`config.mk`:
```
export PLATFORM = ihp-sg13g2
export DESIGN_NAME = alarm_clock
export DESIGN_NICKNAME = d
export VERILOG_FILES = /design/src/rtl/alarm_clock.sv
export SDC_FILE = /design/constraint.sdc
export NUM_CORES = 1
export LEC_CHECK = 0
export BUFFER_PORTS_ARGS = -buffer_cell sg13g2_buf_2
export CORE_AREA = 20 20 136 139
export CTS_CLUSTER_DIAMETER = 50
export DETAILED_ROUTE_END_ITERATION = 7
export DIE_AREA = 0 0 156 159
export GPL_TIMING_DRIVEN = 0
export PLACE_DENSITY = 0.85
export SLEW_MARGIN = 15
export SYNTH_ARGS = -nofsm -noshare
export SYNTH_HDL_FRONTEND = slang
export SYNTH_SLANG_ARGS = --single-unit
```
`constraint.sdc`:
```
create_clock -name clock -period 3.1 [get_ports clock]
set_input_delay 0.465 -clock clock [delete_from_list [all_inputs] [get_ports clock]]
set_output_delay 0.465 -clock clock [all_outputs]
set_load 0.1 [all_outputs]
```
`src/rtl/alarm_clock.sv`:
```
// alarm_clock: 24-hour keypad alarm clock driving four ASCII digits and an alarm flag
module alarm_clock (
    input  logic       clock,
    input  logic       reset,
    input  logic       fastwatch,
    input  logic       alarm_button,
    input  logic       time_button,
    input  logic [3:0] key,
    output logic       alarm_sound,
    output logic [7:0] ms_hour,
    output logic [7:0] ls_hour,
    output logic [7:0] ms_minute,
    output logic [7:0] ls_minute
);
    typedef enum logic [2:0] {SHOW_TIME, KEY_STORED, KEY_WAITED, KEY_ENTRY, SHOW_ALARM} state_t;
    state_t state, next;
    logic [7:0] tick_cnt;
    logic [5:0] sec_cnt;
    logic [3:0] idle_cnt;
    logic one_second, one_minute, time_out, is_digit, shift, load_alarm, load_new_time, buf_valid, armed;
    logic [3:0] kb_mh, kb_lh, kb_mm, kb_lm;
    logic [3:0] cur_mh, cur_lh, cur_mm, cur_lm;
    logic [3:0] alm_mh, alm_lh, alm_mm, alm_lm;
    logic [15:0] disp;

    assign one_second = tick_cnt == 8'hFF;
    assign one_minute = one_second && (fastwatch || sec_cnt == 6'd59);
    assign time_out = idle_cnt == 4'd9;
    assign is_digit = key <= 4'd9;
    assign buf_valid = ((kb_mh < 4'd2 && kb_lh <= 4'd9) || (kb_mh == 4'd2 && kb_lh <= 4'd3))
                       && kb_mm <= 4'd5 && kb_lm <= 4'd9;

    // time base: 256-clock second pulse and a 0..59 second count for the minute pulse
    always_ff @(posedge clock or posedge reset) begin
        if (reset) begin
            tick_cnt <= '0;
            sec_cnt  <= '0;
        end else begin
            tick_cnt <= tick_cnt + 8'd1;
            if (one_second)
                sec_cnt <= (sec_cnt == 6'd59) ? 6'd0 : sec_cnt + 6'd1;
        end
    end

    // inactivity seconds while entering keys; cleared in every non-entry state
    always_ff @(posedge clock or posedge reset) begin
        if (reset)
            idle_cnt <= '0;
        else if (state == KEY_ENTRY || state == KEY_WAITED) begin
            if (one_second)
                idle_cnt <= idle_cnt + 4'd1;
        end else
            idle_cnt <= '0;
    end

    // control state register
    always_ff @(posedge clock or posedge reset) begin
        if (reset)
            state <= SHOW_TIME;
        else
            state <= next;
    end

    // next state and one-cycle strobes
    always_comb begin
        next = state;
        shift = 1'b0;
        load_alarm = 1'b0;
        load_new_time = 1'b0;
        case (state)
            SHOW_TIME: begin
                if (alarm_button)
                    next = SHOW_ALARM;
                else if (is_digit)
                    next = KEY_STORED;
            end
            KEY_STORED: begin
                shift = 1'b1;
                next = KEY_WAITED;
            end
            KEY_WAITED: begin
                if (!is_digit)
                    next = KEY_ENTRY;
                else if (time_out)
                    next = SHOW_TIME;
            end
            KEY_ENTRY: begin
                if (alarm_button) begin
                    load_alarm = 1'b1;
                    next = SHOW_TIME;
                end else if (time_button) begin
                    load_new_time = 1'b1;
                    next = SHOW_TIME;
                end else if (time_out)
                    next = SHOW_TIME;
                else if (is_digit)
                    next = KEY_STORED;
            end
            SHOW_ALARM: begin
                if (!alarm_button)
                    next = SHOW_TIME;
            end
            default: next = SHOW_TIME;
        endcase
    end

    // key buffer shifts left, newest key enters at the least significant minute
    always_ff @(posedge clock or posedge reset) begin
        if (reset)
            {kb_mh, kb_lh, kb_mm, kb_lm} <= '0;
        else if (shift)
            {kb_mh, kb_lh, kb_mm, kb_lm} <= {kb_lh, kb_mm, kb_lm, key};
    end

    // current time: a valid load takes precedence over the minute increment
    always_ff @(posedge clock or posedge reset) begin
        if (reset)
            {cur_mh, cur_lh, cur_mm, cur_lm} <= '0;
        else if (load_new_time && buf_valid)
            {cur_mh, cur_lh, cur_mm, cur_lm} <= {kb_mh, kb_lh, kb_mm, kb_lm};
        else if (one_minute) begin
            if (cur_lm != 4'd9)
                cur_lm <= cur_lm + 4'd1;
            else begin
                cur_lm <= 4'd0;
                if (cur_mm != 4'd5)
                    cur_mm <= cur_mm + 4'd1;
                else begin
                    cur_mm <= 4'd0;
                    if (cur_mh == 4'd2 && cur_lh == 4'd3)
                        {cur_mh, cur_lh} <= '0;
                    else if (cur_lh == 4'd9) begin
                        cur_lh <= 4'd0;
                        cur_mh <= cur_mh + 4'd1;
                    end else
                        cur_lh <= cur_lh + 4'd1;
                end
            end
        end
    end

    // alarm register; armed once a valid alarm time has been committed
    always_ff @(posedge clock or posedge reset) begin
        if (reset) begin
            {alm_mh, alm_lh, alm_mm, alm_lm} <= '0;
            armed <= 1'b0;
        end else if (load_alarm && buf_valid) begin
            {alm_mh, alm_lh, alm_mm, alm_lm} <= {kb_mh, kb_lh, kb_mm, kb_lm};
            armed <= 1'b1;
        end
    end

    // display source: alarm view, key buffer during entry, otherwise current time
    always_comb begin
        disp = (state == SHOW_ALARM) ? {alm_mh, alm_lh, alm_mm, alm_lm} :
               (state == KEY_STORED || state == KEY_WAITED || state == KEY_ENTRY) ? {kb_mh, kb_lh, kb_mm, kb_lm} :
               {cur_mh, cur_lh, cur_mm, cur_lm};
    end

    assign ms_hour   = {4'h3, disp[15:12]};
    assign ls_hour   = {4'h3, disp[11:8]};
    assign ms_minute = {4'h3, disp[7:4]};
    assign ls_minute = {4'h3, disp[3:0]};
    assign alarm_sound = armed && {cur_mh, cur_lh, cur_mm, cur_lm} == {alm_mh, alm_lh, alm_mm, alm_lm};
endmodule

```
`ihp-sg13g2_excerpts/config.mk`:
```
# Some lines of ihp-sg13g2/config.mk
# The design's config.mk overrides what is set with ?=.
export DONT_USE_CELLS += \
sg13g2_lgcp_1 \
sg13g2_sighold \
sg13g2_slgcp_1 \
sg13g2_dfrbp_2
export CORE_MARGIN ?= 17.5
export PLACE_DENSITY ?= 0.65
export MIN_ROUTING_LAYER    ?= Metal2
export MAX_ROUTING_LAYER    ?= Metal5
```
`ihp-sg13g2_excerpts/tech.lef`:
```
# Some lines of ihp-sg13g2/lef/sg13g2_tech.lef
LAYER Metal1
  TYPE ROUTING ;
  DIRECTION HORIZONTAL ;
  PITCH 0.42 ;
  WIDTH 0.16 ;
END Metal1
LAYER Metal2
  TYPE ROUTING ;
  DIRECTION VERTICAL ;
  PITCH 0.48 ;
  WIDTH 0.20 ;
END Metal2
LAYER Metal3
  TYPE ROUTING ;
  DIRECTION HORIZONTAL ;
  PITCH 0.42 ;
  WIDTH 0.20 ;
END Metal3
LAYER Metal4
  TYPE ROUTING ;
  DIRECTION VERTICAL ;
  PITCH 0.48 ;
  WIDTH 0.20 ;
END Metal4
LAYER Metal5
  TYPE ROUTING ;
  DIRECTION HORIZONTAL ;
  PITCH 0.42 ;
  WIDTH 0.20 ;
END Metal5
# Some lines of ihp-sg13g2/lef/sg13g2_stdcell.lef
SITE CoreSite
  CLASS CORE ;
  SIZE 0.48 BY 3.78 ;
END CoreSite
```
`ihp-sg13g2_excerpts/setRC.tcl`:
```
# Some lines of ihp-sg13g2/setRC.tcl
# Resistance in kohm and capacitance in pF, per um of wire. Final timing uses extracted values instead.
set_layer_rc -layer Metal2 -resistance 2.53519E-03 -capacitance 1.69121E-04
set_layer_rc -layer Metal3 -resistance 1.54329E-03 -capacitance 1.82832E-04
set_layer_rc -layer Metal4 -resistance 6.31424E-04 -capacitance 1.66454E-04
set_layer_rc -layer Metal5 -resistance 6.84051E-04 -capacitance 8.57431E-05
set_wire_rc -signal -resistance 2.07259E-03 -capacitance 1.73072E-04
set_wire_rc -clock -resistance 2.48603E-03 -capacitance 1.44812E-04
```
`ihp-sg13g2_excerpts/cells.lib`:
```
/* An excerpt, not the whole library; the values are those that the flow read. Cells: for some kinds
   of gate, the type with the most total area after synthesis of run 1. Some cells of the worst
   setup path after layout of run 1 are included. Delay tables are given for some arcs of that path.
   Where several tables fit an arc's edges, the slowest sets its delay; tables that set no delay on
   this path are left out. Everything else is left out. */
/* ihp-sg13g2/lib/sg13g2_stdcell_typ_1p20V_25C.lib */
library (sg13g2_stdcell_typ_1p20V_25C) {
  delay_model : table_lookup;
  capacitive_load_unit (1,pf);
  leakage_power_unit : "1pW";
  time_unit : "1ns";
  voltage_unit : "1V";
  nom_temperature : 25;
  nom_voltage : 1.2;
  operating_conditions (sg13g2_stdcell_typ_1p20V_25C) {
    process : 1;
    temperature : 25;
    voltage : 1.2;
  }
  lu_table_template (TIMING_DELAY_7x7ds1) {
    variable_1 : input_net_transition;
    variable_2 : total_output_net_capacitance;
  }
  cell (sg13g2_a221oi_1) {
    area : 14.5152;
    pin (Y) {
      direction : "output";
      function : "!((A1*A2)+(B1*B2)+C1)";
      timing () {
        related_pin : "A2";
        timing_sense : negative_unate;
        timing_type : combinational;
        when : "(A1 * B1 * !B2 * !C1)";
        cell_rise (TIMING_DELAY_7x7ds1) {
          index_1 ("0.0186, 0.0966, 0.174, 0.3294, 0.6408, 1.263, 2.5074");
          index_2 ("0.001, 0.0234, 0.039, 0.0648, 0.108, 0.18, 0.3");
          values ( \
            "0.118621, 0.318279, 0.455509, 0.682144, 1.06126, 1.69295, 2.74547", \
            "0.148888, 0.349803, 0.48724, 0.714417, 1.09371, 1.72585, 2.77782", \
            "0.16945, 0.373222, 0.510878, 0.738071, 1.11769, 1.74922, 2.80309", \
            "0.200227, 0.415539, 0.554807, 0.782205, 1.16219, 1.79458, 2.84683", \
            "0.241427, 0.486626, 0.633852, 0.867223, 1.24912, 1.88153, 2.93511", \
            "0.2868, 0.592015, 0.759565, 1.01333, 1.41199, 2.05194, 3.10514", \
            "0.339234, 0.742133, 0.949066, 1.24206, 1.68704, 2.36914, 3.44898" \
          );
        }
      }
    }
    pin (A1) {
      direction : "input";
      capacitance : 0.00296655;
    }
    pin (A2) {
      direction : "input";
      capacitance : 0.00300247;
    }
    pin (B1) {
      direction : "input";
      capacitance : 0.00292453;
    }
    pin (B2) {
      direction : "input";
      capacitance : 0.00302059;
    }
    pin (C1) {
      direction : "input";
      capacitance : 0.0028559;
    }
  }
  cell (sg13g2_buf_1) {
    area : 7.2576;
    pin (X) {
      direction : "output";
      function : "A";
      timing () {
        related_pin : "A";
        timing_sense : positive_unate;
        timing_type : combinational;
        cell_fall (TIMING_DELAY_7x7ds1) {
          index_1 ("0.0186, 0.0966, 0.174, 0.3294, 0.6408, 1.263, 2.5074");
          index_2 ("0.001, 0.0234, 0.039, 0.0648, 0.108, 0.18, 0.3");
          values ( \
            "0.0526983, 0.107891, 0.142774, 0.200168, 0.296146, 0.455843, 0.722237", \
            "0.0854813, 0.142136, 0.177085, 0.234525, 0.330515, 0.491617, 0.756459", \
            "0.105421, 0.163464, 0.198522, 0.256115, 0.352066, 0.511884, 0.778005", \
            "0.132725, 0.194589, 0.229552, 0.287209, 0.383192, 0.54323, 0.809102", \
            "0.16867, 0.237272, 0.27227, 0.32979, 0.425438, 0.585066, 0.851331", \
            "0.212305, 0.292907, 0.329177, 0.387075, 0.482603, 0.641712, 0.908017", \
            "0.262584, 0.362418, 0.402889, 0.463657, 0.559591, 0.719389, 0.985341" \
          );
        }
      }
    }
    pin (A) {
      direction : "input";
      capacitance : 0.00226339;
    }
  }
  cell (sg13g2_dfrbpq_1) {
    area : 48.9888;
    cell_leakage_power : 510.516;
    pin (Q) {
      direction : "output";
      function : "IQ";
    }
    pin (CLK) {
      direction : "input";
      capacitance : 0.00276968;
    }
    pin (D) {
      direction : "input";
      capacitance : 0.00141962;
    }
    pin (RESET_B) {
      direction : "input";
      capacitance : 0.00508666;
    }
    ff (IQ,IQN) {
      clear : "RESET_B'";
      clocked_on : "CLK";
      next_state : "D";
    }
  }
  cell (sg13g2_mux2_1) {
    area : 18.144;
    cell_leakage_power : 246.339;
    pin (X) {
      direction : "output";
      function : "(!S*A0)+(S*A1)";
    }
    pin (A0) {
      direction : "input";
      capacitance : 0.00278055;
    }
    pin (A1) {
      direction : "input";
      capacitance : 0.00288461;
    }
    pin (S) {
      direction : "input";
      capacitance : 0.00505031;
    }
  }
  cell (sg13g2_xnor2_1) {
    area : 14.5152;
    cell_leakage_power : 194.767;
    pin (Y) {
      direction : "output";
      function : "!(A^B)";
      timing () {
        related_pin : "B";
        timing_sense : non_unate;
        timing_type : combinational;
        cell_fall (TIMING_DELAY_7x7ds1) {
          index_1 ("0.0186, 0.0966, 0.174, 0.3294, 0.6408, 1.263, 2.5074");
          index_2 ("0.001, 0.0234, 0.039, 0.0648, 0.108, 0.18, 0.3");
          values ( \
            "0.0417193, 0.137047, 0.201079, 0.306714, 0.483506, 0.778165, 1.26886", \
            "0.0675306, 0.173567, 0.238452, 0.344595, 0.521668, 0.816716, 1.30723", \
            "0.0833229, 0.204682, 0.272579, 0.380088, 0.557519, 0.852631, 1.3439", \
            "0.103702, 0.256029, 0.332223, 0.44697, 0.62826, 0.924057, 1.41522", \
            "0.127592, 0.335639, 0.429565, 0.561897, 0.759877, 1.06631, 1.56026", \
            "0.154377, 0.452272, 0.576103, 0.743953, 0.978479, 1.3217, 1.84264", \
            "0.190643, 0.607598, 0.784516, 1.01205, 1.31491, 1.73413, 2.3301" \
          );
        }
      }
    }
    pin (A) {
      direction : "input";
      capacitance : 0.00562179;
    }
    pin (B) {
      direction : "input";
      capacitance : 0.00508831;
    }
  }
}
```
## The excerpt's cells in the synthesized netlist of run 1

Instances and area:

| cell | count | total area (µm²) |
|---|---|---|
| dfrbpq_1 | 70 | 3429.2 |
| mux2_1 | 31 | 562.5 |
| xnor2_1 | 27 | 391.9 |
| buf_1 | 36 | 261.3 |
| a221oi_1 | 11 | 159.7 |
| types not in the excerpt (30) | 263 | 2389.5 |
| total | 438 | 7194.0 |

## Worst setup path after layout of run 1, arc by arc

With extracted wires. A load is pins plus wire; the timer also models wire resistance, so a delay can differ from the table's value at that load.

- Kind: reg2out
- Launch clock arrival: 0.3354 ns

Arcs:

| cell | timing arc | transitions | input wire delay (ns) | slew at the input (ns) | load capacitance (pF) | cell delay (ns) |
|---|---|---|---|---|---|---|
| dfrbpq_1 | CLK -> Q | rise -> rise | 0.0000 | 0.0329 | 0.0030 | 0.1691 |
| buf_1 | A -> X | rise -> rise | 0.0000 | 0.0244 | 0.0289 | 0.1330 |
| or2_1 | B -> X | rise -> rise | 0.0004 | 0.1236 | 0.0050 | 0.1058 |
| buf_1 | A -> X | rise -> rise | 0.0000 | 0.0335 | 0.0160 | 0.1000 |
| buf_1 | A -> X | rise -> rise | 0.0001 | 0.0730 | 0.0543 | 0.2247 |
| xnor2_1 | B -> Y | rise -> fall | 0.0004 | 0.2252 | 0.0055 | 0.1164 |
| buf_1 | A -> X | fall -> fall | 0.0000 | 0.0639 | 0.0222 | 0.1245 |
| buf_1 | A -> X | fall -> fall | 0.0001 | 0.0773 | 0.0459 | 0.1835 |
| a221oi_1 | A2 -> Y | fall -> rise | 0.0010 | 0.1468 | 0.0094 | 0.2380 |
| buf_2 | A -> X | rise -> rise | 0.0002 | 0.1866 | 0.1025 | 0.2702 |

- Arrival: 2.0046 ns
- Data required time: 2.6350 ns
- Setup slack: 0.6304 ns

==> flow_summary.yaml, run 1 <==
drt:
  drt-total-wl_mm: 15.0
  drc_errors: 0
  metal4WireLength_mm: 1.28
  dr_wl_metal3_mm: 6.64
  drt-initial-drc-count: 289
  ant_nets: 0
  wl_per_cell_um: 28.2
  wirelength_metal2_mm: 6.95
  drt_pass1_iterations: 5
  vias: 3523
  vias_per_cell: 6.63
  topRoutingLayerUsed: "Metal5"
timing:
  slew_viol_final: 0
  slew_headroom_pct: 85.9
  rsz0062_at_grt: "false"
  drv_fanout: 1
  finalCritPeriodShare_pct: 79.7
  tns_ns: 0
  fin_worst_skew_ns: 0.00335
  finalCriticalPeriod_ns: 2.47
  worst_slew_pin_slew_ns: 0.353
  finalHoldViolCount: 0
  holdWs_ns: 0.291
  setup_viol: 0
  fmax_mhz: 405
yosys:
  yosys_warnings: 1
  seq_area_frac_synth_pct: 47.7
  synth_cell_types: 35
  syn_area_um2: 7190
  ys_ff_latch: 70
  synth_area_leaders: "dfrbpq_1 48%, mux2_1 7.8%, xnor2_1 5.4%"
  yosysTopAreaCellShare_pct: 47.7
  synth_top_area_cell: "dfrbpq_1"
  postSynthCellCount: 438
  syn_avg_cell_area_um2: 16.4
  synth_ff_type: "dfrbpq_1"
power:
  switching_share_pct: 40.1
  p_sw_w: 0.00160
  peakVddDrop_uv: 14800
  power_frac_seq_pct: 42.2
  leakagePower_nw: 355
  p_clk_share_pct: 16.4
  finalPower_w: 0.00399
  cellPowerDensity_nw_per_um2: 489
  combPwrFrac_pct: 41.4
  p_int_w: 0.00239
global_route:
  grt_pass1_wl_mm: 23.6
  grt-ovfl-total: 0
  grt_pass1_vias: 3493
  antenna_found_initial: 0
  track_usage_pct: 8.44
  grt_max_degree: 17
finish:
  fin_nets: 532
  area_growth_pct: 13.5
  num_antenna_cells: 0
  drive_above_1_share_pct: 10.7
placed_design:
  gp_congestion: 0.511
  place_hpwl_mm: 11.7
  io_buffers: 25
cts:
  clock_path_buffers: 2
  postCtsSetupBuffers: 0
  ctsHoldBuffers: 0
  clk_latency_ns: 0.34
  cts-root-buf: "buf_4"
  clkSinkCount: 70
  path_clk_slew_ns: 0.03
  cts_tree: "built"
  post_cts_resize_count: 0
  cts_max_level: 4
  cts_buffers: 17
setup_path:
  max_stage_delay_ns: 0.27
  crit_top_cell: "buf_1"
  cp.required_ns: 2.63
  endpoint_kind: "output pin"
  crit_type: "reg2out"
  start_kind: "flip-flop"
  rr_endpoint: "cur_lh[2]"
  reg2reg_depth: 8
  slowest_stage: "buf_2"
  cp_max_fo: 8
  arrival_ns: 2.00
  rr_startpoint: "tick_cnt[0]"
  path_cells: "buf_1 -> or2_1 -> buf_1 -> buf_1 -> xnor2_1 -> buf_1 -> buf_1 -> a221oi_1 -> buf_2"
  regToRegSetupSlack_ns: 1.45
die:
  die_h_um: 159
  row_count: 30
  chipWidth_um: 156
  core_um2: 13100
  io_pins: 42
  die-area_um2: 24800
  initial_utilization_pct: 54.8
  taps: 0
job:
  maxCapViolCount: 0
worst_hold_path:
  hold_start: "key[3]"
  holdPathEnd: "kb_lm[3]"
  min_path_type: "in2reg"
  whs_path_depth: 3
outcome:
  violations: "fanout limit"
  status: "complete, but fails checks"
## layout by cell type (no fill, tap or decap), drive strengths merged, types with 3 or more instances in the layout
cell      n
buf     115
or3       3
mux2     31
tiehi     8
o21ai    37
nor3     16
nand3    13
nor2b     5
inv      34
a22oi     3
a221oi   11
xor2      8
dfrbpq   70
nand2    31
nand3b    4
a21oi    15
nand2b   15
nor2     37
or2       6
nand4    16
tielo     8
nor4      7
xnor2    27
and4      6
## metrics by stage
step / cell area [um2] / setup WS (ns) / instances / util, %
4_1_cts: 8160 / 0.640 / 531 / 62.2
5_1_grt: 8160 / 0.489 / 531 / 62.2
3_3_place_gp: 7520 / 0.746 / 477 / 57.3
3_5_place_dp: 7720 / 1.00 / 504 / 58.8
6_report: 8160 / 0.630 / 531 / 62.2
2_1_floorplan: 7300 / 0.706 / 452 / -
## area by class of cell
class | count | area [um2]
buffer | 46 | 377
clock buffer | 17 | 392
inverter | 24 | 131
tie | 16 | 116
clock inverter | 10 | 54.4
sequential | 70 | 3430
fill | 666 | 4950
timing repair buffer | 52 | 423
multi-input combinational | 296 | 3240
## worst max-delay path, delay by kind of cell (launching register included)
family	cells	cell delay (ns)
and+or+nand+nor	1	0.11
DFF	1	0.17
AOI/OAI and AO/OA	1	0.24
xor gates and xnor gates	1	0.12
buffers and inverters	6	1.02
## registers in the layout, summed over array words and instances (netlist names)
register	flops
idle_cnt	4
alm_lm	4
kb_mh	4
sec_cnt	6
armed	1
cur_lh	4
tick_cnt	8
alm_mm	4
kb_lm	4
alm_mh	4
state	3
cur_mh	4
kb_mm	4
cur_lm	4
alm_lh	4
kb_lh	4
cur_mm	4
## power groups by stage
stage / sequential (W) / combinational [W] / clock (W)
global route: 0.00171 / 0.00176 / 0.000701
finish: 0.00169 / 0.00165 / 0.000654
global placement: 0.00169 / 0.00157 / 0
CTS: 0.00168 / 0.00165 / 0.000661
floorplan: 0.00164 / 0.00130 / 0
detailed placement: 0.00169 / 0.00165 / 0
## worst max path at each step
stage,from,to,slack [ns],cells after the start
floorplan,cur_mh[2],alarm_sound,0.71,5
global placement,reset,idle_cnt[3],0.75,2
detailed placement,state[0],ms_minute[0],1.00,9
CTS,state[0],ms_minute[0],0.64,9
global route,state[0],ms_minute[0],0.49,9
finish,state[0],ms_minute[0],0.63,9
## synth_stat cells, drive strengths merged, types with 7 or more instances
library cell   n
dfrbpq        70
xor2           8
nand2b        15
nand2         31
a221oi        11
o21ai         37
a21oi         15
nor3          16
nand4         16
inv           24
nor2          37
nand3         13
buf           46
mux2          31
xnor2         27
nor4           7
## layer usage
| metal | vias to the layer above | track usage, % |
|---|---|---|
| Metal2 | 1600 | 20.3 |
| Metal1 | 1708 | - |
| Metal4 | 16 | 0.542 |
| Metal3 | 199 | 13.7 |
| Metal5 | - | 0 |
## cell families (layout without fill, tap and decap cells)
logic type / Yosys count / in the layout / synth area share, %
muxes: 31 / 31 / 7.82
AOI/OAI and AO/OA: 68 / 68 / 9.66
other: 2 / 16 / 0.202
buffers and inverters: 70 / 149 / 7.06
DFF: 70 / 70 / 47.7
xor gates and xnor gates: 35 / 35 / 7.06
and+or+nand+nor: 162 / 162 / 20.5
Note: power is estimated with default switching activity, not from simulation.
==> inputs of run 2 (changes only) <==
==> constraint.sdc (replaced) <==
create_clock -name clock -period 2.45 [get_ports clock]
set_input_delay 0.3675 -clock clock [delete_from_list [all_inputs] [get_ports clock]]
set_output_delay 0.3675 -clock clock [all_outputs]
set_load 0.1 [all_outputs]
==> run 2 against run 1 <==
Against the previous run:
- the flow still finishes with violations (fanout limit)
- largest power group unchanged
- sequential cell count did not move
- worst setup slack got worse by 0.46 ns
- critical endpoint unchanged
- highest routed layer unchanged
- cell area grew 0.29%
- critical path depth unchanged
==> flow_summary.yaml, run 2 (synthesized netlist as in run 1, its figures left out) <==
global_route:
  grt_pass1_vias: 3493
  grt_pass1_wl_mm: 23.6
  track_usage_pct: 8.44
  grt_max_degree: 17
  antenna_found_initial: 0
  grt-ovfl-total: 0
power:
  finalPower_w: 0.00508
  switching_share_pct: 40.0
  leakagePower_nw: 353
  cellPowerDensity_nw_per_um2: 621
  p_clk_share_pct: 16.3
  combPwrFrac_pct: 41.7
  power_frac_seq_pct: 42.0
  peakVddDrop_uv: 18800
  p_int_w: 0.00305
  p_sw_w: 0.00203
outcome:
  status: "complete, but fails checks"
  violations: "fanout limit"
job:
  maxCapViolCount: 0
timing:
  finalCritPeriodShare_pct: 93.1
  slew_headroom_pct: 86.5
  fin_worst_skew_ns: 0.00369
  finalHoldViolCount: 0
  setup_viol: 0
  slew_viol_final: 0
  fmax_mhz: 438
  finalCriticalPeriod_ns: 2.28
  tns_ns: 0
  worst_slew_pin_slew_ns: 0.338
  drv_fanout: 1
  rsz0062_at_grt: "false"
setup_path:
  cp.required_ns: 2.08
  start_kind: "flip-flop"
  crit_top_cell: "buf_1"
  arrival_ns: 1.91
  cp_max_fo: 8
  cp_top_family: "buffers and inverters"
  endpoint_kind: "output pin"
  critPathBufInv: 6
  path_cells: "buf_1 -> or2_1 -> buf_1 -> buf_2 -> xnor2_1 -> buf_1 -> buf_1 -> a221oi_1 -> buf_4"
  slowest_stage: "a221oi_1"
  crit_type: "reg2out"
  max_stage_delay_ns: 0.26
cts:
  ctsHoldBuffers: 0
  clock_path_buffers: 2
  cts_tree: "built"
  clk_latency_ns: 0.33
  clkSinkCount: 70
  postCtsSetupBuffers: 0
  cts-root-buf: "buf_4"
  cts_buffers: 17
  path_clk_slew_ns: 0.03
  cts_max_level: 4
placed_design:
  gp_congestion: 0.511
  io_buffers: 25
  place_area_um2: 7720
  place_hpwl_mm: 11.7
die:
  taps: 0
  core_um2: 13100
  initial_utilization_pct: 54.8
  die-area_um2: 24800
  row_count: 30
  io_pins: 42
  die_h_um: 159
  chipWidth_um: 156
finish:
  drive_above_1_share_pct: 10.9
  area_growth_pct: 13.8
  layout_common_cells: "70 x dfrbpq_1, 62 x buf_1, 37 x o21ai_1"
  num_antenna_cells: 0
  fin_util_pct: 62.4
  largest_register_ffs: 8
  largest-register: "tick_cnt"
  fin_area_um2: 8190
  fin_nets: 532
  reg_top3: "tick_cnt (8), sec_cnt (6)"
  final_common_cell: "dfrbpq_1"
drt:
  metal4WireLength_mm: 1.30
  ant_nets: 0
  wirelength_metal2_mm: 6.98
  dr_wl_metal3_mm: 6.71
  drt_pass1_iterations: 4
  drc_errors: 0
  vias_per_cell: 6.63
  vias: 3519
  wl_per_cell_um: 28.3
  drt-initial-drc-count: 278
  topRoutingLayerUsed: "Metal5"
  drt-total-wl_mm: 15.0
worst_hold_path:
  min_path_type: "in2reg"
run 2: changes by cell type in the layout (fill, tap and decap cells not counted):
cell   delta
buf_4     +4
buf_2     -3
buf_1     -1
run 2: what timing repair did:
| item | 4_1_cts | 5_1_grt |
|---|---|---|
| setup endpoints to repair | 0 | 6 |
| hold endpoints to repair | 0 | 0 |
| resized for setup | 0 | 5 |
run 2: tightest hold or removal path: stages:
cell and delay, ns:
buf_2 0.06, nand2_1 0.03, o21ai_1 0.04
run 2: worst paths after layout:
kind | from | endpoint | slack [ns] | depth (start not counted)
max in group asynchronous | reset | sec_cnt[1] | 1.41 | 5
min in group asynchronous | reset | state[1] | 0.41 | 3
worst min register to register | tick_cnt[3] | tick_cnt[3] | 0.30 | 1
worst max-delay path | state[0] | ms_minute[0] | 0.17 | 9
worst max register to register | state[2] | alm_lm[3] | 0.80 | 8
worst min-delay path | key[3] | kb_lm[3] | 0.20 | 3
run 2: through the flow:
step           hold slack (ns)  cells  worst slack, ns
2_1_floorplan            0.261    452            0.154
3_3_place_gp             0.270    477            0.193
3_5_place_dp             0.287    504            0.452
4_1_cts                  0.183    531           0.0873
5_1_grt                  0.179    531           0.0203
6_report                 0.198    531            0.169
run 2: area by class of cell:
cell class	count	area [um2]
fill	666	4930
sequential	70	3430
multi-input combinational	296	3240
timing repair buffer	52	446
clock buffer	17	392
buffer	46	377
inverter	24	131
tie	16	116
clock inverter	10	54.4
run 2: layer usage:
layer   global-route usage, %  vias up
Metal5                      0        -
Metal4                  0.542        7
Metal3                   13.7      188
Metal2                   20.3     1613
Metal1                      -     1711
run 2: power by group through the flow:
stage	clock network, W	registers, W	logic (W)
after detailed placement	0	0.00214	0.00208
final	0.000827	0.00213	0.00212
after global placement	0	0.00214	0.00198
after floorplan	0	0.00208	0.00164
after global routing	0.000887	0.00216	0.00225
after CTS	0.000837	0.00213	0.00209
==> inputs of run 3 (changes only) <==
--- a/config.mk
+++ b/config.mk
@@ -6,12 +6,12 @@
 export NUM_CORES = 1
 export LEC_CHECK = 0
 export BUFFER_PORTS_ARGS = -buffer_cell sg13g2_buf_2
-export CORE_AREA = 20 20 136 139
+export CORE_AREA = 20 20 139 142
 export CTS_CLUSTER_DIAMETER = 50
 export DETAILED_ROUTE_END_ITERATION = 7
-export DIE_AREA = 0 0 156 159
+export DIE_AREA = 0 0 159 162
 export GPL_TIMING_DRIVEN = 0
-export PLACE_DENSITY = 0.85
+export PLACE_DENSITY = 0.81
 export SLEW_MARGIN = 15
 export SYNTH_ARGS = -nofsm -noshare
 export SYNTH_HDL_FRONTEND = slang
==> run 3 against run 2 <==
Against the previous run:
- the flow still finishes with violations (fanout limit)
- wire length decreased by 0.22%
- critical path type unchanged
- non-clock buffer count unchanged
- global-route usage decreased by 0.43 points
- final cell count unchanged
- largest cell class unchanged
- utilization decreased by 3.6 points
- critical path depth unchanged
- maximum frequency decreased by 1.4%
- hold slack improved by 0.0043 ns
- sequential share of layout area increased by 0.056 points
==> flow_summary.yaml, run 3 (synthesized netlist as in run 1, its figures left out) <==
outcome:
  status: "complete, but fails checks"
  violations: "fanout limit"
finish:
  layout_common_cells: "70 x dfrbpq_1, 62 x buf_1, 37 x o21ai_1"
  drive_above_1_share_pct: 10.9
  largest_register_ffs: 8
  num_antenna_cells: 0
  reg_top3: "tick_cnt (8), sec_cnt (6)"
  final_common_cell: "dfrbpq_1"
  largest-register: "tick_cnt"
  fin_nets: 532
  area_growth_pct: 13.7
drt:
  drt-initial-drc-count: 211
  ant_nets: 0
  drt_pass1_iterations: 4
  vias: 3493
  drc_errors: 0
  drt-total-wl_mm: 15.0
  wl_per_cell_um: 28.2
  vias_per_cell: 6.58
die:
  core_um2: 13900
  taps: 0
  chipWidth_um: 159
  die-area_um2: 25800
  initial_utilization_pct: 51.8
  die_h_um: 162
  row_count: 31
  io_pins: 42
timing:
  tns_ns: 0
  worst_slew_pin_slew_ns: 0.345
  slew_headroom_pct: 86.2
  finalHoldViolCount: 0
  rsz0062_at_grt: "false"
  fmax_mhz: 432
  drv_fanout: 1
  finalCritPeriodShare_pct: 94.4
  slew_viol_final: 0
  fin_worst_skew_ns: 0.00378
  setup_viol: 0
  finalCriticalPeriod_ns: 2.31
  worst_slack_ns: 0.137
setup_path:
  start_kind: "flip-flop"
  arrival_ns: 1.95
  cp_top_family: "buffers and inverters"
  reg2reg_depth: 7
  path_cells: "buf_1 -> or2_1 -> buf_1 -> buf_1 -> xnor2_1 -> buf_1 -> buf_1 -> a221oi_1 -> buf_2"
  crit_top_cell: "buf_1"
  critPathBufInv: 6
  crit_type: "reg2out"
  cp_max_fo: 8
  crit_cells: 9
  cp.required_ns: 2.08
  max_stage_delay_ns: 0.27
  endpoint_kind: "output pin"
  slowest_stage: "buf_2"
cts:
  postCtsSetupBuffers: 0
  cts_tree: "built"
  clkSinkCount: 70
  cts_max_level: 4
  cts-root-buf: "buf_4"
  clk_latency_ns: 0.34
  clock_path_buffers: 2
  path_clk_slew_ns: 0.03
  cts_buffers: 17
worst_hold_path:
  min_path_type: "in2reg"
  whs_path_depth: 3
global_route:
  grt_max_degree: 17
  grt_pass1_vias: 3485
  grt-ovfl-total: 0
  antenna_found_initial: 0
  grt_pass1_wl_mm: 23.2
  track_usage_pct: 8.01
placed_design:
  io_buffers: 25
  gp_congestion: 0.502
  dp_slack_ns: 0.442
  place_hpwl_mm: 11.4
power:
  peakVddDrop_uv: 13600
  leakagePower_nw: 398
  cellPowerDensity_nw_per_um2: 619
job:
  maxCapViolCount: 0
-- run 3: worst paths after layout --
path,start,end,slack (ns)
setup / recovery,state[0],ls_minute[1],0.14
hold / removal,key[3],kb_lm[3],0.20
setup reg to reg,tick_cnt[2],cur_mh[2],0.76
hold reg to reg,tick_cnt[7],tick_cnt[7],0.29
max in group asynchronous,reset,alm_lm[3],1.41
min in group asynchronous,reset,alm_mh[1],0.47
-- run 3: where the power goes --
part	switching, W	internal (W)
logic	0.00150	0.000599
clock network	0.000326	0.000504
registers	0.000199	0.00194
total	0.00202	0.00304
-- run 3: tightest hold or removal path: cells and delay by family --
family | cells | cell delay (ns)
compound gates | 1 | 0.04
buf+inv | 1 | 0.06
simple gates | 1 | 0.03
-- run 3: final cells by class --
type | instances | area (um2)
Inverter | 24 | 131
Fill cell | 747 | 5720
Multi-Input combinational cell | 296 | 3240
Clock buffer | 17 | 392
Timing Repair Buffer | 52 | 435
Clock inverter | 10 | 54.4
Buffer | 46 | 377
Sequential cell | 70 | 3430
Tie cell | 16 | 116
-- run 3: through the flow --
| step | hold WS [ns] | total power, W | cell area (um2) | util [%] | instances |
|---|---|---|---|---|---|
| after floorplan | 0.261 | 0.00372 | 7300 | - | 452 |
| after global placement | 0.271 | 0.00412 | 7520 | 54.1 | 477 |
| after detailed placement | 0.279 | 0.00421 | 7720 | 55.6 | 504 |
| after CTS | 0.191 | 0.00505 | 8160 | 58.8 | 531 |
| after global routing | 0.195 | 0.00527 | 8180 | 58.9 | 531 |
| final | 0.202 | 0.00506 | 8180 | 58.9 | 531 |
-- run 3: what timing repair did --
action,in CTS,in global routing
hold buffers,0,0
endpoints found under the hold margin,0,0
endpoints found under the setup margin,0,3
resized for setup,0,3
-- run 3: per-layer routing --
metal	wire length, um	GRT usage, %	vias to the layer above
Metal1	-	-	1706
Metal2	7490	20.7	1642
Metal3	6570	12.3	136
Metal4	851	0.143	9
Metal5	75	0	-
